The PDK used here is ASAP7 with modified .lib files: the timing, capacitance and power values were changed, while the .lef, .gds and wire RC files are unchanged. All results below are for the modified .lib, and differ from what the original PDK gives.

`config.mk`:
```
export PLATFORM = asap7
export DESIGN_NAME = pc_seq_unit
export DESIGN_NICKNAME = d
export VERILOG_FILES = /design/src/rtl/pc_seq_unit.sv
export SDC_FILE = /design/constraint.sdc
export NUM_CORES = 1
export LEC_CHECK = 0
export BC_NLDM_LIB_FILES = /design/modified/asap7sc7p5t_AO_RVT_FF_nldm_211120.lib /design/modified/asap7sc7p5t_INVBUF_RVT_FF_nldm_220122.lib /design/modified/asap7sc7p5t_OA_RVT_FF_nldm_211120.lib /design/modified/asap7sc7p5t_SIMPLE_RVT_FF_nldm_211120.lib /design/modified/asap7sc7p5t_SEQ_RVT_FF_nldm_220123.lib
export BUFFER_PORTS_ARGS = -buffer_cell BUFx2_ASAP7_75t_R
export CAP_MARGIN = 20
export CORE_MARGIN = 1.5
export CORE_UTILIZATION = 30
export CORNER = BC
export CTS_BUF_LIST = BUFx4_ASAP7_75t_R BUFx8_ASAP7_75t_R BUFx16f_ASAP7_75t_R
export DETAILED_ROUTE_END_ITERATION = 10
export HOLD_SLACK_MARGIN = 2.0
export PLACE_DENSITY = 0.51
export SYNTH_ARGS = -nofsm -noshare
export SYNTH_HDL_FRONTEND = slang
export SYNTH_SLANG_ARGS = --single-unit
```
`constraint.sdc`:
```
# times in ps, capacitances in fF
create_clock -name clk -period 610 [get_ports clk]
set_input_delay 122 -clock clk [delete_from_list [all_inputs] [get_ports clk]]
set_output_delay 122 -clock clk [all_outputs]
set_load 5 [all_outputs]
```
`src/rtl/pc_seq_unit.sv`:
```
// pc_seq_unit: program-counter sequencer with relative/absolute jumps, flag branches and a LIFO call stack
module pc_seq_unit #(
  parameter int PC_W      = 8,
  parameter int OFF_W     = 9,
  parameter int STK_DEPTH = 4,
  parameter int RESET_VEC = 0
) (
  input  logic              clk,
  input  logic              rst_n,
  input  logic              en,
  input  logic [2:0]        op,
  input  logic [2:0]        cond,
  input  logic              cond_inv,
  input  logic              neg,
  input  logic              zer,
  input  logic              ovf,
  input  logic              car,
  input  logic [OFF_W-1:0]  offset,
  input  logic [PC_W:0]     target,
  output logic [PC_W-1:0]   pc_out,
  output logic              taken,
  output logic [4:0]        stk_cnt,
  output logic              stk_err
);
  localparam logic [PC_W-1:0] RV    = RESET_VEC[PC_W-1:0];
  localparam logic [PC_W-1:0] ONE   = 1;
  localparam logic [4:0]      DEPTH = 5'(STK_DEPTH);
  localparam int              AW    = STK_DEPTH > 1 ? $clog2(STK_DEPTH) : 1;
  logic [PC_W-1:0] stk [STK_DEPTH];
  logic [PC_W+OFF_W-1:0] off_wide;
  logic [PC_W-1:0] inc, rel, tgt, nxt_pc;
  logic [4:0] top;
  logic flag, hit, full, empty, nxt_taken, push, pop, err_set;
  logic unused_bits;
  assign off_wide    = {{PC_W{offset[OFF_W-1]}}, offset};
  assign inc         = pc_out + ONE;
  assign rel         = pc_out + off_wide[PC_W-1:0];
  assign tgt         = target[PC_W-1:0];
  assign top         = stk_cnt - 5'd1;
  assign full        = stk_cnt >= DEPTH;
  assign empty       = stk_cnt == 5'd0;
  assign flag        = cond == 3'd1 ? neg : cond == 3'd2 ? zer : cond == 3'd3 ? ovf : car;
  assign hit         = cond == 3'd0 ? 1'b1 : cond <= 3'd4 ? flag ^ cond_inv : 1'b0;
  assign unused_bits = ^{target[PC_W], top, off_wide[PC_W+OFF_W-1:PC_W]};
  always_comb begin
    nxt_pc    = inc;
    nxt_taken = 1'b0;
    push      = 1'b0;
    pop       = 1'b0;
    err_set   = 1'b0;
    case (op)
      3'd1: begin
        nxt_pc    = rel;
        nxt_taken = 1'b1;
      end
      3'd2: begin
        nxt_pc    = hit ? tgt : inc;
        nxt_taken = hit;
      end
      3'd3: begin
        push      = !full;
        err_set   = full;
        nxt_pc    = full ? inc : tgt;
        nxt_taken = !full;
      end
      3'd4: begin
        pop       = !empty;
        err_set   = empty;
        nxt_pc    = empty ? inc : stk[top[AW-1:0]];
        nxt_taken = !empty;
      end
      3'd5: begin
        nxt_pc    = tgt;
        nxt_taken = 1'b1;
      end
      default: ;
    endcase
  end
  always_ff @(posedge clk or negedge rst_n) begin
    if (!rst_n) begin
      pc_out  <= RV;
      taken   <= 1'b0;
      stk_cnt <= 5'd0;
      stk_err <= 1'b0;
    end else if (en) begin
      pc_out  <= nxt_pc;
      taken   <= nxt_taken;
      stk_cnt <= push ? stk_cnt + 5'd1 : pop ? top : stk_cnt;
      stk_err <= stk_err | err_set;
    end else begin
      taken <= 1'b0;
    end
  end
  // stack storage needs no reset: entries are only read below stk_cnt
  always_ff @(posedge clk) begin
    if (en && push) stk[stk_cnt[AW-1:0]] <= inc;
  end
endmodule

```
`asap7_excerpts/config.mk`:
```
# Excerpt of asap7/config.mk
# A value set with ?= is a default, which the design's own settings replace.
export DONT_USE_CELLS          = *x1p*_ASAP7* *xp*_ASAP7*
export DONT_USE_CELLS          += SDF* ICG*
export IO_PLACER_H             ?= M4
export IO_PLACER_V             ?= M5
export MIN_ROUTING_LAYER       ?= M2
export MIN_CLK_ROUTING_LAYER   ?= M4
export MAX_ROUTING_LAYER       ?= M7
```
`asap7_excerpts/tech.lef`:
```
# Excerpt of asap7/lef/asap7_tech_1x_201209.lef
LAYER M2
  TYPE ROUTING ;
  DIRECTION HORIZONTAL ;
  WIDTH 0.018 ;
  PITCH 0.045 0.036 ;
END M2
LAYER M3
  TYPE ROUTING ;
  DIRECTION VERTICAL ;
  PITCH 0.036 ;
  WIDTH 0.018 ;
END M3
LAYER M4
  TYPE ROUTING ;
  DIRECTION HORIZONTAL ;
  PITCH 0.048 ;
  WIDTH 0.024 ;
END M4
LAYER M5
  TYPE ROUTING ;
  DIRECTION VERTICAL ;
  PITCH 0.048 ;
  WIDTH 0.024 ;
END M5
LAYER M6
  TYPE ROUTING ;
  DIRECTION HORIZONTAL ;
  PITCH 0.064 ;
  WIDTH 0.032 ;
END M6
LAYER M7
  TYPE ROUTING ;
  DIRECTION VERTICAL ;
  PITCH 0.064 ;
  WIDTH 0.032 ;
  TYPE ROUTING ;
  DIRECTION VERTICAL ;
END M7
# Excerpt of asap7/lef/asap7sc7p5t_28_R_1x_220121a.lef
SITE asap7sc7p5t
  CLASS CORE ;
  SIZE 0.054 BY 0.270 ;
END asap7sc7p5t
```
`asap7_excerpts/setRC.tcl`:
```
# Excerpt of asap7/setRC.tcl
# Resistance in kohm and capacitance in fF, per um of wire. Final timing uses extracted values instead.
set_layer_rc -layer M2 -resistance 4.62311E-02 -capacitance 1.84542E-01
set_layer_rc -layer M3 -resistance 3.63251E-02 -capacitance 1.53955E-01
set_layer_rc -layer M4 -resistance 2.03083E-02 -capacitance 1.89434E-01
set_layer_rc -layer M5 -resistance 1.93005E-02 -capacitance 1.71593E-01
set_layer_rc -layer M6 -resistance 1.18619E-02 -capacitance 1.76146E-01
set_layer_rc -layer M7 -resistance 1.25311E-02 -capacitance 1.47030E-01
set_wire_rc -signal -resistance 3.23151E-02 -capacitance 1.73323E-01
set_wire_rc -clock -resistance 5.13971E-02 -capacitance 1.44549E-01
```
`asap7_excerpts/modified/cells.lib`:
```
/* modified .lib: these are not the original PDK's values */
/* Excerpt of the modified library that the flow read. It holds, for a selection of cell families,
   the type with the most total area after synthesis of run 1. It also covers part of the worst
   setup path after layout of run 1. Delay tables are given for some arcs of that path, cut to the
   rows and columns near its slews and loads. Where several tables fit an arc's edges, the slowest
   sets its delay; tables that set no delay on this path are left out. Further tables are examples,
   with their first few index points only. All files have the units and conditions of the first.
   Other cells, attributes and tables are omitted. */
/* /design/modified/asap7sc7p5t_AO_RVT_FF_nldm_211120.lib (modified) */
library (asap7sc7p5t_AO_RVT_FF_nldm_211120) {
  delay_model : table_lookup;
  capacitive_load_unit (1,ff);
  leakage_power_unit : "1pW";
  time_unit : "1ps";
  voltage_unit : "1V";
  nom_voltage : 0.77;
  lu_table_template (delay_template_7x7_x1) {
    variable_1 : input_net_transition;
    variable_2 : total_output_net_capacitance;
  }
  power_lut_template (power_template_7x7_x1) {
    variable_1 : input_transition_time;
    variable_2 : total_output_net_capacitance;
  }
  cell (AO211x2_ASAP7_75t_R) {
    area : 0.23328;
    pin (Y) {
      direction : output;
      function : "(A1 * A2) + (B) + (C)";
      timing () {
        related_pin : "A2";
        timing_sense : positive_unate;
        timing_type : combinational;
        cell_rise (delay_template_7x7_x1) {
          index_1 ("20, 40, 80");
          index_2 ("1.44, 2.88");
          values ( \
            "38.8216, 43.388", \
            "44.3234, 48.9555", \
            "53.3753, 58.1863" \
          );
        }
      }
    }
    pin (A1) {
      direction : input;
      capacitance : 1.11892;
    }
    pin (A2) {
      direction : input;
      capacitance : 1.06029;
    }
    pin (B) {
      direction : input;
      capacitance : 1.01224;
    }
    pin (C) {
      direction : input;
      capacitance : 1.05735;
    }
  }
  cell (AO21x1_ASAP7_75t_R) {
    area : 0.08748;
    leakage_power () {
      value : 94.3174;
    }
    pin (Y) {
      direction : output;
      function : "(A1 * A2) + (B)";
      internal_power () {
        related_pin : "B";
        when : "(!A1 * !A2)";
        rise_power (power_template_7x7_x1) {
          index_1 ("5, 10, 20");
          index_2 ("0.72, 1.44");
          values ( \
            "0.149476, 0.156508", \
            "0.142298, 0.148085", \
            "0.138096, 0.143341" \
          );
        }
      }
    }
    pin (A1) {
      direction : input;
      capacitance : 0.694409;
    }
    pin (A2) {
      direction : input;
      capacitance : 0.710274;
    }
    pin (B) {
      direction : input;
      capacitance : 0.710599;
    }
  }
}
/* /design/modified/asap7sc7p5t_INVBUF_RVT_FF_nldm_220122.lib (modified) */
library (asap7sc7p5t_INVBUF_RVT_FF_nldm_211120) {
  lu_table_template (delay_template_7x7_x1) {
    variable_1 : input_net_transition;
    variable_2 : total_output_net_capacitance;
  }
  cell (BUFx6f_ASAP7_75t_R) {
    area : 0.1458;
    leakage_power () {
      value : 313.116;
    }
    pin (Y) {
      direction : output;
      function : "A";
      timing () {
        related_pin : "A";
        timing_sense : positive_unate;
        timing_type : combinational;
        cell_rise (delay_template_7x7_x1) {
          index_1 ("5, 10");
          index_2 ("2.88, 5.76");
          values ( \
            "23.1418, 26.6581", \
            "26.4033, 29.9018" \
          );
        }
      }
    }
    pin (A) {
      direction : input;
      capacitance : 1.18651;
    }
  }
  cell (INVx1_ASAP7_75t_R) {
    area : 0.04374;
    leakage_power () {
      value : 45.6627;
    }
    pin (Y) {
      direction : output;
      function : "!A";
      timing () {
        related_pin : "A";
        timing_sense : negative_unate;
        timing_type : combinational;
        cell_fall (delay_template_7x7_x1) {
          index_1 ("40, 80");
          index_2 ("0.72, 1.44, 2.88, 5.76");
          values ( \
            "14.4006, 20.0457, 28.7892, 41.9648", \
            "17.8734, 25.4485, 36.9923, 54.8654" \
          );
        }
      }
    }
    pin (A) {
      direction : input;
      capacitance : 0.587996;
    }
  }
}
/* /design/modified/asap7sc7p5t_OA_RVT_FF_nldm_211120.lib (modified) */
library (asap7sc7p5t_OA_RVT_FF_nldm_211120) {
  lu_table_template (delay_template_7x7_x1) {
    variable_1 : input_net_transition;
    variable_2 : total_output_net_capacitance;
  }
  power_lut_template (power_template_7x7_x1) {
    variable_1 : input_transition_time;
    variable_2 : total_output_net_capacitance;
  }
  cell (OA21x2_ASAP7_75t_R) {
    area : 0.10206;
    leakage_power () {
      value : 201.268;
    }
    pin (Y) {
      direction : output;
      function : "(A1 * B) + (A2 * B)";
      timing () {
        related_pin : "B";
        timing_sense : positive_unate;
        timing_type : combinational;
        when : "(A1 * !A2)";
        cell_rise (delay_template_7x7_x1) {
          index_1 ("20, 40");
          index_2 ("1.44, 2.88, 5.76");
          values ( \
            "24.4218, 27.7057, 33.3591", \
            "28.0098, 31.3794, 37.117" \
          );
        }
      }
      internal_power () {
        related_pin : "B";
        when : "(!A1 * A2)";
        rise_power (power_template_7x7_x1) {
          index_1 ("5, 10");
          index_2 ("1.44, 2.88, 5.76");
          values ( \
            "0.214467, 0.224392, 0.235452", \
            "0.208639, 0.217906, 0.229553" \
          );
        }
      }
    }
    pin (A1) {
      direction : input;
      capacitance : 0.772946;
    }
    pin (A2) {
      direction : input;
      capacitance : 0.810612;
    }
    pin (B) {
      direction : input;
      capacitance : 0.795401;
    }
  }
}
/* /design/modified/asap7sc7p5t_SIMPLE_RVT_FF_nldm_211120.lib (modified) */
library (asap7sc7p5t_SIMPLE_RVT_FF_nldm_250407) {
  lu_table_template (delay_template_7x7) {
    variable_1 : input_net_transition;
    variable_2 : total_output_net_capacitance;
  }
  cell (AND2x2_ASAP7_75t_R) {
    area : 0.08748;
    cell_leakage_power : 117.892;
    leakage_power () {
      value : 117.892;
    }
    pin (Y) {
      direction : output;
      function : "(A * B)";
      timing () {
        related_pin : "A";
        timing_sense : positive_unate;
        timing_type : combinational;
        cell_fall (delay_template_7x7) {
          index_1 ("20, 40");
          index_2 ("1.44, 2.88");
          values ( \
            "21.401, 23.8389", \
            "27.0881, 29.6337" \
          );
        }
      }
    }
    pin (A) {
      direction : input;
      capacitance : 0.559872;
    }
    pin (B) {
      direction : input;
      capacitance : 0.571241;
    }
  }
  cell (FAx1_ASAP7_75t_R) {
    area : 0.20412;
    cell_leakage_power : 193.422;
    leakage_power () {
      value : 193.422;
    }
    pin (CON) {
      direction : output;
      function : "(!A * !B) + (!A * !CI) + (!B * !CI)";
    }
    pin (SN) {
      direction : output;
      function : "(A * B * !CI) + (A * !B * CI) + (!A * B * CI) + (!A * !B * !CI)";
    }
    pin (A) {
      direction : input;
      capacitance : 2.4928;
    }
    pin (B) {
      direction : input;
      capacitance : 2.73522;
    }
    pin (CI) {
      direction : input;
      capacitance : 2.01457;
    }
  }
  cell (MAJx2_ASAP7_75t_R) {
    area : 0.13122;
    pin (Y) {
      direction : output;
      function : "(A * B) + (A * C) + (B * C)";
      timing () {
        related_pin : "C";
        timing_sense : positive_unate;
        timing_type : combinational;
        when : "(!A * B)";
        cell_fall (delay_template_7x7) {
          index_1 ("5, 10, 20, 40");
          index_2 ("1.44, 2.88, 5.76");
          values ( \
            "33.8929, 38.3214, 45.6228", \
            "36.2489, 40.6734, 47.9847", \
            "40.4987, 44.9138, 52.2291", \
            "47.3543, 51.887, 59.334" \
          );
        }
      }
    }
    pin (A) {
      direction : input;
      capacitance : 0.805309;
    }
    pin (B) {
      direction : input;
      capacitance : 1.52585;
    }
    pin (C) {
      direction : input;
      capacitance : 1.31401;
    }
  }
  cell (NAND2x1_ASAP7_75t_R) {
    area : 0.08748;
    cell_leakage_power : 108.804;
    leakage_power () {
      value : 108.804;
    }
    pin (Y) {
      direction : output;
      function : "(!A) + (!B)";
      timing () {
        related_pin : "A";
        timing_sense : negative_unate;
        timing_type : combinational;
        cell_rise (delay_template_7x7) {
          index_1 ("5, 10");
          index_2 ("0.72, 1.44, 2.88");
          values ( \
            "12.4079, 15.6115, 21.8389", \
            "15.0304, 18.2531, 24.5229" \
          );
        }
      }
    }
    pin (A) {
      direction : input;
      capacitance : 1.33794;
    }
    pin (B) {
      direction : input;
      capacitance : 1.33988;
    }
  }
  cell (NOR2x1_ASAP7_75t_R) {
    area : 0.08748;
    cell_leakage_power : 45.8729;
    leakage_power () {
      value : 45.8729;
    }
    pin (Y) {
      direction : output;
      function : "(!A * !B)";
      timing () {
        related_pin : "A";
        timing_sense : negative_unate;
        timing_type : combinational;
        cell_rise (delay_template_7x7) {
          index_1 ("5, 10, 20");
          index_2 ("0.72, 1.44");
          values ( \
            "11.9441, 15.2695", \
            "14.0895, 17.5211", \
            "16.8535, 20.9449" \
          );
        }
      }
    }
    pin (A) {
      direction : input;
      capacitance : 1.38359;
    }
    pin (B) {
      direction : input;
      capacitance : 1.40232;
    }
  }
  cell (OR2x2_ASAP7_75t_R) {
    area : 0.08748;
    cell_leakage_power : 150.587;
    leakage_power () {
      value : 150.587;
    }
    pin (Y) {
      direction : output;
      function : "(A) + (B)";
    }
    pin (A) {
      direction : input;
      capacitance : 0.740614;
    }
    pin (B) {
      direction : input;
      capacitance : 0.737934;
    }
  }
  cell (OR3x1_ASAP7_75t_R) {
    area : 0.08748;
    pin (Y) {
      direction : output;
      function : "(A) + (B) + (C)";
      timing () {
        related_pin : "C";
        timing_sense : positive_unate;
        timing_type : combinational;
        cell_rise (delay_template_7x7) {
          index_1 ("10, 20, 40");
          index_2 ("0.72, 1.44, 2.88");
          values ( \
            "21.0992, 24.6818, 31.38", \
            "25.0568, 28.6897, 35.4249", \
            "30.2608, 33.8762, 40.594" \
          );
        }
      }
    }
    pin (A) {
      direction : input;
      capacitance : 0.843267;
    }
    pin (B) {
      direction : input;
      capacitance : 0.791011;
    }
    pin (C) {
      direction : input;
      capacitance : 0.833686;
    }
  }
  cell (TIEHIx1_ASAP7_75t_R) {
    area : 0.04374;
    cell_leakage_power : 1.31457;
    leakage_power () {
      value : 1.31457;
    }
    pin (H) {
      direction : output;
      function : "1";
    }
  }
  cell (XNOR2x2_ASAP7_75t_R) {
    area : 0.16038;
    cell_leakage_power : 265.508;
    leakage_power () {
      value : 265.508;
    }
    pin (Y) {
      direction : output;
      function : "(A * B) + (!A * !B)";
      timing () {
        related_pin : "A";
        timing_sense : non_unate;
        timing_type : combinational;
        cell_rise (delay_template_7x7) {
          index_1 ("5, 10, 20");
          index_2 ("1.44, 2.88, 5.76");
          values ( \
            "38.5677, 42.785, 50.3567", \
            "40.7167, 44.9441, 52.5082", \
            "44.478, 48.7, 56.2836" \
          );
        }
      }
    }
    pin (A) {
      direction : input;
      capacitance : 0.995661;
    }
    pin (B) {
      direction : input;
      capacitance : 0.933193;
    }
  }
}
/* /design/modified/asap7sc7p5t_SEQ_RVT_FF_nldm_220123.lib (modified) */
library (asap7sc7p5t_SEQ_RVT_FF_nldm_220123) {
  lu_table_template (delay_template_7x7) {
    variable_1 : input_net_transition;
    variable_2 : total_output_net_capacitance;
  }
  power_lut_template (passive_power_template_7x1) {
    variable_1 : input_transition_time;
  }
  cell (DFFASRHQNx1_ASAP7_75t_R) {
    area : 0.37908;
    pin (QN) {
      direction : output;
      function : "IQN";
      timing () {
        related_pin : "CLK";
        timing_sense : non_unate;
        timing_type : rising_edge;
        cell_rise (delay_template_7x7) {
          index_1 ("40, 80, 160");
          index_2 ("1.44, 2.88");
          values ( \
            "71.0084, 79.5253", \
            "78.5276, 87.0392", \
            "88.2307, 96.744" \
          );
        }
      }
    }
    pin (CLK) {
      direction : input;
      capacitance : 0.518247;
    }
    pin (D) {
      direction : input;
      capacitance : 0.642132;
    }
    pin (RESETN) {
      direction : input;
      capacitance : 0.826996;
    }
    pin (SETN) {
      direction : input;
      capacitance : 1.19939;
    }
    ff (IQN,IQNN) {
      clear : "!SETN";
      clocked_on : "CLK";
      next_state : "!D";
      preset : "!RESETN";
    }
  }
  cell (DFFHQNx1_ASAP7_75t_R) {
    area : 0.2916;
    leakage_power () {
      value : 168.782;
    }
    pin (QN) {
      direction : output;
      function : "IQN";
    }
    pin (CLK) {
      direction : input;
      capacitance : 0.53767;
      internal_power () {
        when : "(!D * !QN)";
        fall_power (passive_power_template_7x1) {
          index_1 ("5, 10");
          values ( \
            "0.664244, 0.658882" \
          );
        }
      }
    }
    pin (D) {
      direction : input;
      capacitance : 0.639991;
    }
    ff (IQN,IQNN) {
      clocked_on : "CLK";
      next_state : "!D";
    }
  }
}
```
The following results are with the modified .lib, not the original.
## The excerpt's cells in the synthesized netlist of run 1

Cells by type:

| library cell | number | area (um^2) |
|---|---|---|
| DFFHQNx1 | 32 | 9.331 |
| DFFASRHQNx1 | 15 | 5.686 |
| OA21x2 | 33 | 3.368 |
| AO21x1 | 37 | 3.237 |
| NOR2x1 | 27 | 2.362 |
| XNOR2x2 | 14 | 2.245 |
| NAND2x1 | 24 | 2.100 |
| AND2x2 | 21 | 1.837 |
| INVx1 | 41 | 1.793 |
| BUFx6f | 9 | 1.312 |
| OR2x2 | 13 | 1.137 |
| OR3x1 | 12 | 1.050 |
| FAx1 | 4 | 0.816 |
| AO211x2 | 3 | 0.700 |
| MAJx2 | 3 | 0.394 |
| TIEHIx1 | 1 | 0.044 |
| other types (28) | 101 | 11.751 |
| all cells | 390 | 49.164 |

## Worst setup path after layout of run 1, arc by arc

Extracted parasitics: loads include the wires, and delays are computed at the effective capacitance, not at the whole load.

| launch | value |
|---|---|
| kind | reg2reg |
| launch clock arrival | 96.9 ps |

Arc by arc:

| library cell | arc | edge in and out | input wire delay (ps) | input transition (ps) | fanout | load (fF) | arc delay (ps) | output arrival (ps) |
|---|---|---|---|---|---|---|---|---|
| DFFASRHQNx1 | CLK -> QN | rise -> rise | 0.0 | 46.6 | 2 | 2.51 | 78.5 | 175.4 |
| INVx3 | A -> Y | rise -> fall | 0.2 | 37.0 | 6 | 5.61 | 21.4 | 196.9 |
| AND2x2 | A -> Y | fall -> fall | 1.0 | 28.1 | 1 | 2.04 | 24.7 | 222.6 |
| FAx1 | CI -> CON | fall -> rise | 0.1 | 10.1 | 1 | 1.11 | 29.6 | 252.3 |
| INVx1 | A -> Y | rise -> fall | 0.1 | 60.1 | 2 | 2.22 | 28.1 | 280.6 |
| MAJx2 | C -> Y | fall -> fall | 0.2 | 37.1 | 1 | 1.40 | 46.2 | 327.0 |
| MAJx2 | C -> Y | fall -> fall | 0.1 | 18.9 | 2 | 2.15 | 42.2 | 369.3 |
| MAJx2 | C -> Y | fall -> fall | 0.2 | 20.6 | 1 | 1.81 | 41.8 | 411.2 |
| OAI21x1 | B -> Y | fall -> rise | 0.2 | 20.6 | 1 | 0.83 | 10.1 | 421.5 |
| OA21x2 | B -> Y | rise -> rise | 0.0 | 27.2 | 1 | 2.19 | 27.4 | 448.9 |
| FAx1 | CI -> CON | rise -> fall | 0.2 | 15.5 | 1 | 1.16 | 27.7 | 476.8 |
| FAx1 | CON -> SN | fall -> rise | 0.0 | 59.7 | 1 | 0.99 | 36.7 | 513.5 |
| OA21x2 | A2 -> Y | rise -> rise | 0.1 | 61.9 | 1 | 0.85 | 31.8 | 545.4 |
| OR3x1 | C -> Y | rise -> rise | 0.0 | 10.7 | 1 | 0.61 | 20.8 | 566.3 |
| AO32x1 | B1 -> Y | rise -> rise | 0.0 | 13.2 | 1 | 1.22 | 35.4 | 601.7 |
| AO211x2 | A2 -> Y | rise -> rise | 0.2 | 22.4 | 1 | 0.68 | 37.1 | 638.9 |

| at the end point | value |
|---|---|
| arrival time | 639.0 ps |
| required time | 689.7 ps |
| slack | 50.8 ps |

The following results are with the modified .lib, not the original.
==> impl_results.md, run 1 <==
* FMAX at 1788 MHz
* CTS Buffer Depth at 2
* Synth Instances at 390
* Largest net degree at the start of global routing at 38
* Starting density of the core at ~31%
* RR Startpoint: pc_out[0]
* Num CTS Buffers at 5
* Setup CP Type: reg2reg
* YS warnings at 1
* Register area share after synthesis at 30.55%
* Reg clk slew, reported paths at 47 ps
* CTS root buf: BUFx4
* Final WL at ~1100 um
* Die area at 249.7 um2
* Minimum clock period at 559.2 ps
* WP data arrival at between 600 and 700 ps
* Max-slew violation count at 0
* Mapped cell area at 49.16 um2
* Global-route wire length before repair at 1684 um
* Post-CTS setup buffer count at 0
* DR WL/cell at roughly 2.1 um
* Cell variety after synth at 44
* Synth Flop Type: DFFHQNx1
* Drt initial violations at 71
* Setup crit end kind: flip-flop
* Drc violations at 0
* Status: finished, final reports clean
* Buffers on Ports at 44
* Max-Cap Viols at 0
* Share of cells above drive strength 1 at about two fifths
* # resized after CTS at 0
* Antenna Cells at 0
* Lkg Pwr at between 40 and 50 nW
* Number of global-route vias before repair at 3177
* M4 Use GR at 1.457%
* All-Layer GR Usage at under 10%
* TritonRoute pass-1 iters at 3
* Async S/R FF share, synth at a little under a third
* TritonCTS clock tree: done
* Worst skew pair latency at 98 ps
* Reg-to-reg endpoint: pc_out[6]
* R2R cell count at 14
* Worst Setup Start Kind: flip-flop
* HPWL Detailed at ~840 um
* Layout area overhead at 10.44%
* Die W at 15.80 um
* Row count at 46
* Power per Cell Area at ~11000 mW/mm2
* Vert. Die Dim at roughly 16 um
* Worst EP required at roughly 690 ps
* Placeable Area at ~160 um2
* Fillers at between 700 and 800
* Critical path origin: pc_out[0]
* Worst Skew at roughly 6 ps
* Critical Path Sink: pc_out[6]
* Slew @ Worst Pin at 154.4 ps
* Critical Path Fanout Max at 6
* GR Layer Usage M2 at a little over an eighth
* Final Non-Filler Cells at between 500 and 600
* # IOs at 47
* GR M3 Demand/Resource at 10.18%
* #FFs+latches synth at 47
* Avg Cell Area, Syn at 0.1261 um2
* GRT Max-Usage Layer: M2
* Slew headroom at between 50% and 60%
* Fin crit share at between 90 and 100%
* Dpl cells at between 500 and 600
* Drt via density at 6.772
* Final setup viols at 0
* Via count at roughly 3600
* VDD IR max at about 0.0018 V
* Unrepaired setup endpoints after global routing: false
* Worst min-delay path category: in2async
* GRT Residual Overflow at 0
* Post-route ant nets at 0
* Hold_ws at 30.89 ps
* Final RePlAce weighted congestion at approximately 0.52
* Final layout net count at roughly 470
* Reg2Reg Setup Slack at between 50 and 60 ps
* Hold Buf Count CTS at 0
* Total clock sinks at 47
* Hold Fails Final Rpt at 0
* Htree depth at 2
-- critical path: stages (launching register included) --
cell and delay (ps):
DFFASRHQNx1 78, INVx3 21, AND2x2 25, FAx1 30, INVx1 28, MAJx2 46, MAJx2 42, MAJx2 42
OAI21x1 10, OA21x2 27, FAx1 64, OA21x2 32, OR3x1 21, AO32x1 35, AO211x2 37
-- synth_stat cells, drive strengths merged (4+ instances only) --
cell	number	area (um2)
AND4	10	1.021
XNOR2	15	2.420
AO21	37	3.237
OR2	14	1.312
AND3	11	0.9769
FA	4	0.8165
AO32	4	0.4666
NOR2	27	2.362
OAI21	8	0.9331
OA21	33	3.368
INV	45	2.056
AND2	21	1.837
BUF	28	3.047
DFFHQN	32	9.331
DFFASRHQN	15	5.686
NAND2	24	2.100
OA211	16	1.866
AO221	8	1.166
OR3	13	1.152
-- registers in the layout (all words and copies together) (netlist names) --
signal,cells
pc_out,8
stk_cnt,5
stk_err,1
stk,32
taken,1
-- worst min-delay path by stage --
stage / slack (ps) / to / cells after the start
global route: 31 / taken / 1
finish: 31 / pc_out[3] / 1
detailed placement: 69 / pc_out[7] / 1
global placement: 68 / pc_out[7] / 1
floorplan: 65 / pc_out[7] / 1
CTS: 32 / pc_out[3] / 1
-- metal layers --
layer	up-vias	wire length, um
M4	30	76
M5	0	29
M6	0	0
M3	162	505
M7	-	0
M2	1985	493
M1	1385	-
-- cell type report --
| class | instances | area [um2] | share of cell area (%) |
|---|---|---|---|
| well taps | 92 | 2.683 | 4.941 |
| tie cells | 15 | 0.6561 | 1.208 |
| clock buffers | 5 | 0.5103 | 0.9398 |
| multi-input cells | 269 | 29.00 | 53.41 |
| inverters | 45 | 2.085 | 3.840 |
| repair buffers | 50 | 3.791 | 6.982 |
| clock inverters | 3 | 0.5540 | 1.020 |
| flip-flops and latches | 47 | 15.02 | 27.66 |
-- logic make-up (layout without fill, tap and decap cells) --
group,Yosys count,count (layout),share of synthesized area [%]
buf+inv,73,103,10.38
compound gates,118,118,26.54
simple gates,128,128,24.73
flops,47,47,30.55
other cells,1,15,0.08897
fa+ha+maj,7,7,2.461
xor+xnor,16,16,5.249
-- where the power goes --
part	total (mW)	switching, mW	internal [mW]
clock network	0.0743	0.0464	0.0279
logic	0.361	0.186	0.175
registers	0.155	0.0282	0.127
-- metrics by stage --
stage	util, %	total power [mW]	instance area, um2	setup WS, ps	TNS, ps
after floorplan	-	0.4831	49.86	3.674	0
after global placement	33.63	0.5188	53.23	1.903	0
after detailed placement	33.63	0.5196	53.23	-1.001	-1.001
after CTS	34.30	0.5930	54.30	45.71	0
after global routing	34.30	0.6114	54.30	28.25	0
final	34.30	0.5902	54.30	50.78	0
-- layout by cell type (no fill, tap or decap), types with 14 or more instances in the layout --
cell / synthesis / routed
TIEHIx1: 1 / 15
AND2x2: 21 / 21
INVx1: 41 / 40
DFFASRHQNx1: 15 / 15
XNOR2x2: 14 / 14
BUFx2: 7 / 44
NOR2x1: 27 / 27
OA21x2: 33 / 33
NAND2x1: 24 / 24
DFFHQNx1: 32 / 32
AO21x1: 37 / 37
OA211x2: 16 / 16
No activity file was read; power rests on OpenSTA's default activity.
==> inputs of run 2 (changes only) <==
--- a/config.mk
+++ b/config.mk
@@ -8,7 +8,7 @@
 export BC_NLDM_LIB_FILES = /design/modified/asap7sc7p5t_AO_RVT_FF_nldm_211120.lib /design/modified/asap7sc7p5t_INVBUF_RVT_FF_nldm_220122.lib /design/modified/asap7sc7p5t_OA_RVT_FF_nldm_211120.lib /design/modified/asap7sc7p5t_SIMPLE_RVT_FF_nldm_211120.lib /design/modified/asap7sc7p5t_SEQ_RVT_FF_nldm_220123.lib
 export BUFFER_PORTS_ARGS = -buffer_cell BUFx2_ASAP7_75t_R
 export CAP_MARGIN = 20
-export CORE_MARGIN = 1.5
+export CORE_MARGIN = 1.2
 export CORE_UTILIZATION = 30
 export CORNER = BC
 export CTS_BUF_LIST = BUFx4_ASAP7_75t_R BUFx8_ASAP7_75t_R BUFx16f_ASAP7_75t_R
The following results are with the modified .lib, not the original.
==> run 2 against run 1 <==
Clock skew grew 0.27 ps. Routed wire length shrank 0.81%. Register-to-register slack improved by 3 ps. Largest power group unchanged. Worst setup slack better by 2.8 ps. Via count up 0.95%. Maximum frequency grew 0.50%. Combinational power about the same. Critical path depth unchanged. Die area decreased by 7.5%. Hold slack improved by 0.14 ps.
==> impl_results.md, run 2 (same netlist as run 1, synthesis figures left out) <==
* Status: finished, final reports clean
* Global-route wire length before repair at 1732 um
* Post-route ant nets at 0
* Max-slew violation count at 0
* Die area at approximately 230 um2
* Unrepaired setup endpoints after global routing: false
* # resized after CTS at 0
* Worst Skew at ~6.4 ps
* DR WL/cell at roughly 2.1 um
* WP data arrival at approximately 640 ps
* Htree depth at 2
* Antenna Cells at 0
* Placement Cell Area at 53.23 um2
* Max-Cap Viols at 0
* Maximum cell stage delay along the critical path at just under 80 ps
* Final Instance Area at approximately 55 um2
* Die W at roughly 15 um
* Setup CP Type: reg2reg
* All-Layer GR Usage at slightly below 6%
* Final Non-Filler Cells at between 500 and 600
* GRT Residual Overflow at 0
* Slew @ Worst Pin at roughly 160 ps
* Worst skew pair latency at between 90 and 100 ps
* Layout area overhead at 10.91%
* DRT M2 WL at slightly below 500 um
* Wire length on M4 at between 70 and 80 um
* Post-CTS setup buffer count at 0
* Worst path slowest cell: DFFASRHQNx1
* Worst EP required at around 700 ps
* Slew headroom at between 50 and 60%
* Total clock sinks at 47
* Dpl cells at approximately 520
* Largest net degree at the start of global routing at 38
* Critical path origin: pc_out[0]
* Delay-heaviest family, CP: adder cells
* Final setup viols at 0
* RR Startpoint: pc_out[0]
* Num CTS Buffers at 5
* FMAX at between 1500 and 2000 MHz
* HPWL Detailed at 828.7 um
* Fin crit share at 91.21%
* Power per Cell Area at 11060 mW/mm2
* Share of cells above drive strength 1 at 40.09%
* Setup crit end kind: flip-flop
* Routed wl M3 at about 490 um
* Worst min-delay path category: in2async
* Buffers on Ports at 44
* CTS root buf: BUFx4
* Drc violations at 0
* Vert. Die Dim at between 15 and 20 um
* Final WL at ~1100 um
* Worst Setup Start Kind: flip-flop
* Hold Buf Count CTS at 0
* # IOs at 47
* Critical Path Fanout Max at 6
* Accumulated negative setup slack at 0 ps
* Lkg Pwr at approximately 44 nW
* Via count at 3596
* Starting density of the core at a little under a third
* VDD IR max at around 0.0018 V
* Final RePlAce weighted congestion at 0.5369
* Hold Fails Final Rpt at 0
* Row count at 46
* WP buf/inv at 2
* CTS Buffer Depth at 2
* TritonCTS clock tree: done
* Crit path top cell by count: MAJx2
* Drt initial violations at between 100 and 150
* Dpl ws at -0.8737 ps
* Final Worst Setup Slack at 53.59 ps
* Reg clk slew, reported paths at 48 ps
* Number of global-route vias before repair at 3351
* Placeable Area at roughly 160 um2
* Drt via density at 6.837
* Minimum clock period at approximately 560 ps
* Max reg flops at 32
* CP Cell Sequence: INVx3, AND2x2, FAx1, INVx1, MAJx2, MAJx2, MAJx2, OAI21x1, OA21x2, FAx1, OA21x2, OR3x1, AO32x1, AO211x2
* Final layout net count at roughly 470
* Commonest non-fill, non-tap cells in the layout: 44 x BUFx2, 40 x INVx1, 37 x AO21x1, 33 x OA21x2, 32 x DFFHQNx1
* Most common cell after layout, fill and taps aside: BUFx2
* TritonRoute pass-1 iters at 2
run 2: cell count changes in the layout (fill, tap and decap cells not counted):
| cell | before | now |
|---|---|---|
| BUFx16f | 0 | 1 |
| INVx4 | 1 | 0 |
run 2: layout make-up:
class / count / area, um2
repair buffers: 50 / 3.791
clock buffers: 6 / 0.8311
tie cells: 15 / 0.6561
multi-input cells: 269 / 29.00
flip-flops and latches: 47 / 15.02
fillers: 792 / 103.8
well taps: 92 / 2.683
inverters: 45 / 2.085
clock inverters: 2 / 0.4666
run 2: path summary, 6_finish.rpt:
check | endpoint | slack (ps) | cells after the start
setup reg to reg | pc_out[6] | 54 | 14
hold reg to reg | pc_out[7] | 71 | 1
hold / removal | pc_out[3] | 31 | 1
min in group clk | pc_out[5] | 66 | 3
max in group asynchronous | stk_cnt[1] | 544 | 1
setup / recovery | pc_out[6] | 54 | 14
run 2: worst reg2reg max path, stage delays in order (launching register included):
cell and delay (ps):
DFFASRHQNx1 78, INVx3 21, AND2x2 26, FAx1 27
INVx1 27, MAJx2 46, MAJx2 43, MAJx2 43
OAI21x1 10, OA21x2 28, FAx1 65, OA21x2 32
OR3x1 21, AO32x1 35, AO211x2 37
run 2: layer usage:
| layer | up-vias | part of all wire [%] | track usage [%] |
|---|---|---|---|
| M2 | 2011 | 45 | 14.55 |
| M7 | - | 0 | 0 |
| M3 | 173 | 45 | 11.18 |
| M4 | 27 | 7.2 | 1.437 |
| M5 | 0 | 2.5 | 1.195 |
| M6 | 0 | 0 | 0 |
| M1 | 1385 | - | - |
run 2: per-stage QoR:
step / total power, mW / hold slack (ps) / utilization [%]
after CTS: 0.6051 / 31.64 / 34.45
after global placement: 0.5182 / 68.28 / 33.63
after detailed placement: 0.5193 / 69.00 / 33.63
after floorplan: 0.4831 / 64.93 / -
final: 0.6029 / 31.04 / 34.45
after global routing: 0.6231 / 30.77 / 34.45
run 2: power breakdown:
group	leakage [nW]	internal, mW	switching [mW]
combinational	36.2	0.175	0.184
sequential	7.06	0.127	0.0288
clock	1.15	0.0409	0.0469
==> inputs of run 3 (changes only) <==
--- a/config.mk
+++ b/config.mk
@@ -5,6 +5,7 @@
 export SDC_FILE = /design/constraint.sdc
 export NUM_CORES = 1
 export LEC_CHECK = 0
+export ABC_AREA = 1
 export BC_NLDM_LIB_FILES = /design/modified/asap7sc7p5t_AO_RVT_FF_nldm_211120.lib /design/modified/asap7sc7p5t_INVBUF_RVT_FF_nldm_220122.lib /design/modified/asap7sc7p5t_OA_RVT_FF_nldm_211120.lib /design/modified/asap7sc7p5t_SIMPLE_RVT_FF_nldm_211120.lib /design/modified/asap7sc7p5t_SEQ_RVT_FF_nldm_220123.lib
 export BUFFER_PORTS_ARGS = -buffer_cell BUFx2_ASAP7_75t_R
 export CAP_MARGIN = 20
@@ -14,7 +15,7 @@
 export CTS_BUF_LIST = BUFx4_ASAP7_75t_R BUFx8_ASAP7_75t_R BUFx16f_ASAP7_75t_R
 export DETAILED_ROUTE_END_ITERATION = 10
 export HOLD_SLACK_MARGIN = 2.0
-export PLACE_DENSITY = 0.51
+export PLACE_DENSITY = 0.52
 export SYNTH_ARGS = -nofsm -noshare
 export SYNTH_HDL_FRONTEND = slang
 export SYNTH_SLANG_ARGS = --single-unit
The following results are with the modified .lib, not the original.
==> run 3 against run 2 <==
Total power grew 9.4%. Worst setup slack improved by 5.9 ps. Sequential power is 42% higher. First-iteration DRC count decreased by 38%. Critical endpoint is now pc_out[7]. Combinational power is 4% higher.
==> impl_results.md, run 3 <==
* Status: finished, final reports clean
* Placeable Area at approximately 140 um2
* Buffers on Ports at 44
* Maximum cell stage delay along the critical path at about 91 ps
* Setup CP Type: reg2reg
* Commonest non-fill, non-tap cells in the layout: 48 x INVx1, 47 x AO21x1, 44 x BUFx2, 32 x DFFHQNx1, 28 x NOR2x1
* Starting density of the core at 31.01%
* Unrepaired setup endpoints after global routing: false
* Final WL at 944 um
* Antenna Cells at 0
* Cell variety after synth at 37
* Minimum clock period at 550.5 ps
* Accumulated negative setup slack at 0 ps
* Final setup viols at 0
* Mapped cell area at between 40 and 50 um2
* Global-route wire length before repair at approximately 1500 um
* Synth Instances at between 300 and 400
* Register area share after synthesis at 33.55%
* Power per Cell Area at around 13000 mW/mm2
* Area leader, netlist: DFFHQNx1
* Async S/R FF share, synth at 31.91%
* WP data arrival at ~630 ps
* Worst skew pair latency at approximately 98 ps
* #FFs+latches synth at between 40 and 50
* Reg clk slew, reported paths at ~40 ps
* Number of global-route vias before repair at ~3000
* Lkg Pwr at 38.74 nW
* FMAX at 1816 MHz
* WP buf/inv at 4
* Most common cell after layout, fill and taps aside: INVx1
* VDD IR max at ~0.0024 V
* Slew @ Worst Pin at 159.9 ps
* Row count at 44
* CTS root buf: BUFx4
* Total clock sinks at 47
* Largest cells by area after synthesis: DFFHQNx1 21%, DFFASRHQNx1 13%, AO21x1 9.2%, OAI21x1 6.0%, NOR2x1 5.5%
* Reg-to-reg endpoint: pc_out[7]
* Drt initial violations at 65
* Hold_ws at 34.03 ps
* Max-Cap Viols at 0
* Dpl cells at between 500 and 600
* RR Startpoint: pc_out[0]
* Post-CTS setup buffer count at 0
* CP Cell Sequence: INVx8, AND2x2, FAx1, INVx1, AO22x1, OAI22x1, INVx1, AO21x1, AOI22x1, FAx1, XOR2x2, XOR2x2, OA211x2, OAI21x1, OAI21x1, INVx2
* Reg2Reg Setup Slack at between 50 and 60 ps
* Commonest cells in the netlist: 48 x INVx1, 47 x AO21x1, 32 x DFFHQNx1, 28 x NOR2x1, 24 x AND3x1
* # IOs at 47
* Finished Core Util at 35.40%
* TritonRoute pass-1 iters at 2
* YS warnings at 1
* Final layout net count at about 460
* Drc violations at 0
* Critical Path Fanout Max at 7
* Share of cells above drive strength 1 at between 30% and 40%
* Largest net degree at the start of global routing at 17
* Die area at approximately 210 um2
* Final Non-Filler Cells at a little over 500
* Critical path origin: pc_out[0]
* CTS Buffer Depth at 2
* Avg Cell Area, Syn at about 0.12 um2
* Slew headroom at 50.04%
* Via count at about 3200
* Worst Setup Start Kind: flip-flop
* Layout area overhead at 14.17%
* HPWL Detailed at roughly 750 um
* Vert. Die Dim at 14.61 um
* Max-slew violation count at 0
* Worst EP required at ~690 ps
* GRT Residual Overflow at 0
* Share of the synthesized area in the top cell type at about a fifth
* Delay-heaviest family, CP: compound AO/OA/AOI/OAI gates
* Die W at 14.61 um
* Fin crit share at roughly 90%
* Post-route ant nets at 0
* Worst Skew at approximately 5.5 ps
* DR WL/cell at between 1.5 and 2 um
* Fillers at between 700 and 800
* Drt via density at around 6.2
* Worst path slowest cell: DFFASRHQNx1
* Num CTS Buffers at 5
* # resized after CTS at 0
* Design Power at roughly 0.66 mW
* Hold Fails Final Rpt at 0
* Setup crit end kind: flip-flop
* TritonCTS clock tree: done
* Synth Flop Type: DFFHQNx1
* All-Layer GR Usage at 5.671%
* R2R cell count at 16
* Worst min-delay path category: in2async
* Most numerous cell in the Yosys netlist: INVx1
* Htree depth at 2
* Hold Buf Count CTS at 0
* Final RePlAce weighted congestion at roughly 0.55
* Max reg flops at 32
==> run 3: changes by cell type in the layout (fill, tap and decap cells not counted), moves of 10 or more <==
cell	before	now
XNOR2x2	14	2
OA21x2	33	10
AND3x1	10	24
OR3x1	12	1
OAI21x1	8	23
INVx2	2	17
OA211x2	16	6
XOR2x2	1	12
OR2x2	13	0
OA22x2	0	10
AO21x1	37	47
==> run 3: metrics by stage <==
stage / instance area, um2 / setup WS [ps]
finish: 51.10 / 59.46
global route: 51.10 / 35.83
CTS: 51.10 / 55.78
detailed placement: 50.37 / 19.09
global placement: 50.37 / 18.40
floorplan: 45.37 / 41.96
==> run 3: how the worst max path moves through the flow <==
stage / to / depth (start not counted)
after floorplan: pc_out[7] / 15
after detailed placement: pc_out[7] / 16
after global routing: pc_out[7] / 16
after global placement: pc_out[7] / 16
final: pc_out[7] / 16
after CTS: pc_out[7] / 16
==> run 3: where the power goes <==
group          switching, mW  internal (mW)
registers             0.0419          0.178
clock network         0.0410         0.0238
logic                  0.183          0.191
total                  0.266          0.393
==> run 3: cell families (layout without fill, tap and decap cells) <==
logic type | Yosys count | after routing | share of synthesized area (%)
other cells | 1 | 15 | 0.09772
buf+inv | 82 | 127 | 11.04
compound gates | 110 | 110 | 26.38
flops | 47 | 47 | 33.55
xor+xnor | 15 | 15 | 5.407
fa+ha+maj | 4 | 4 | 1.824
simple gates | 106 | 106 | 21.69
==> run 3: final cells by class <==
cell class / count / area, um2 / area share (%)
clock buffer: 5 / 0.5103 / 0.9986
clock inverter: 3 / 0.2187 / 0.4280
inverter: 72 / 3.907 / 7.646
multi-input combinational: 235 / 24.76 / 48.45
sequential: 47 / 15.02 / 29.39
tap: 88 / 2.566 / 5.021
tie: 15 / 0.6561 / 1.284
timing repair buffer: 47 / 3.470 / 6.790
==> run 3: worst reg2reg max path, stage by stage, from the launching register on <==
cell         delay [ps]
DFFASRHQNx1          91
INVx8                17
AND2x2               26
FAx1                 27
INVx1                26
AO22x1               49
OAI22x1              13
INVx1                16
AO21x1               34
AOI22x1              29
FAx1                 37
XOR2x2               62
XOR2x2               39
OA211x2              32
OAI21x1              11
OAI21x1              13
INVx2                11
==> run 3: routing by layer <==
metal	wire length, um	share of wire [%]	GRT usage (%)
M2	414	44	13.14
M3	433	46	10.55
M4	64	6.8	1.899
M5	32	3.4	2.118
M6	0	0	0
M7	0	0	0
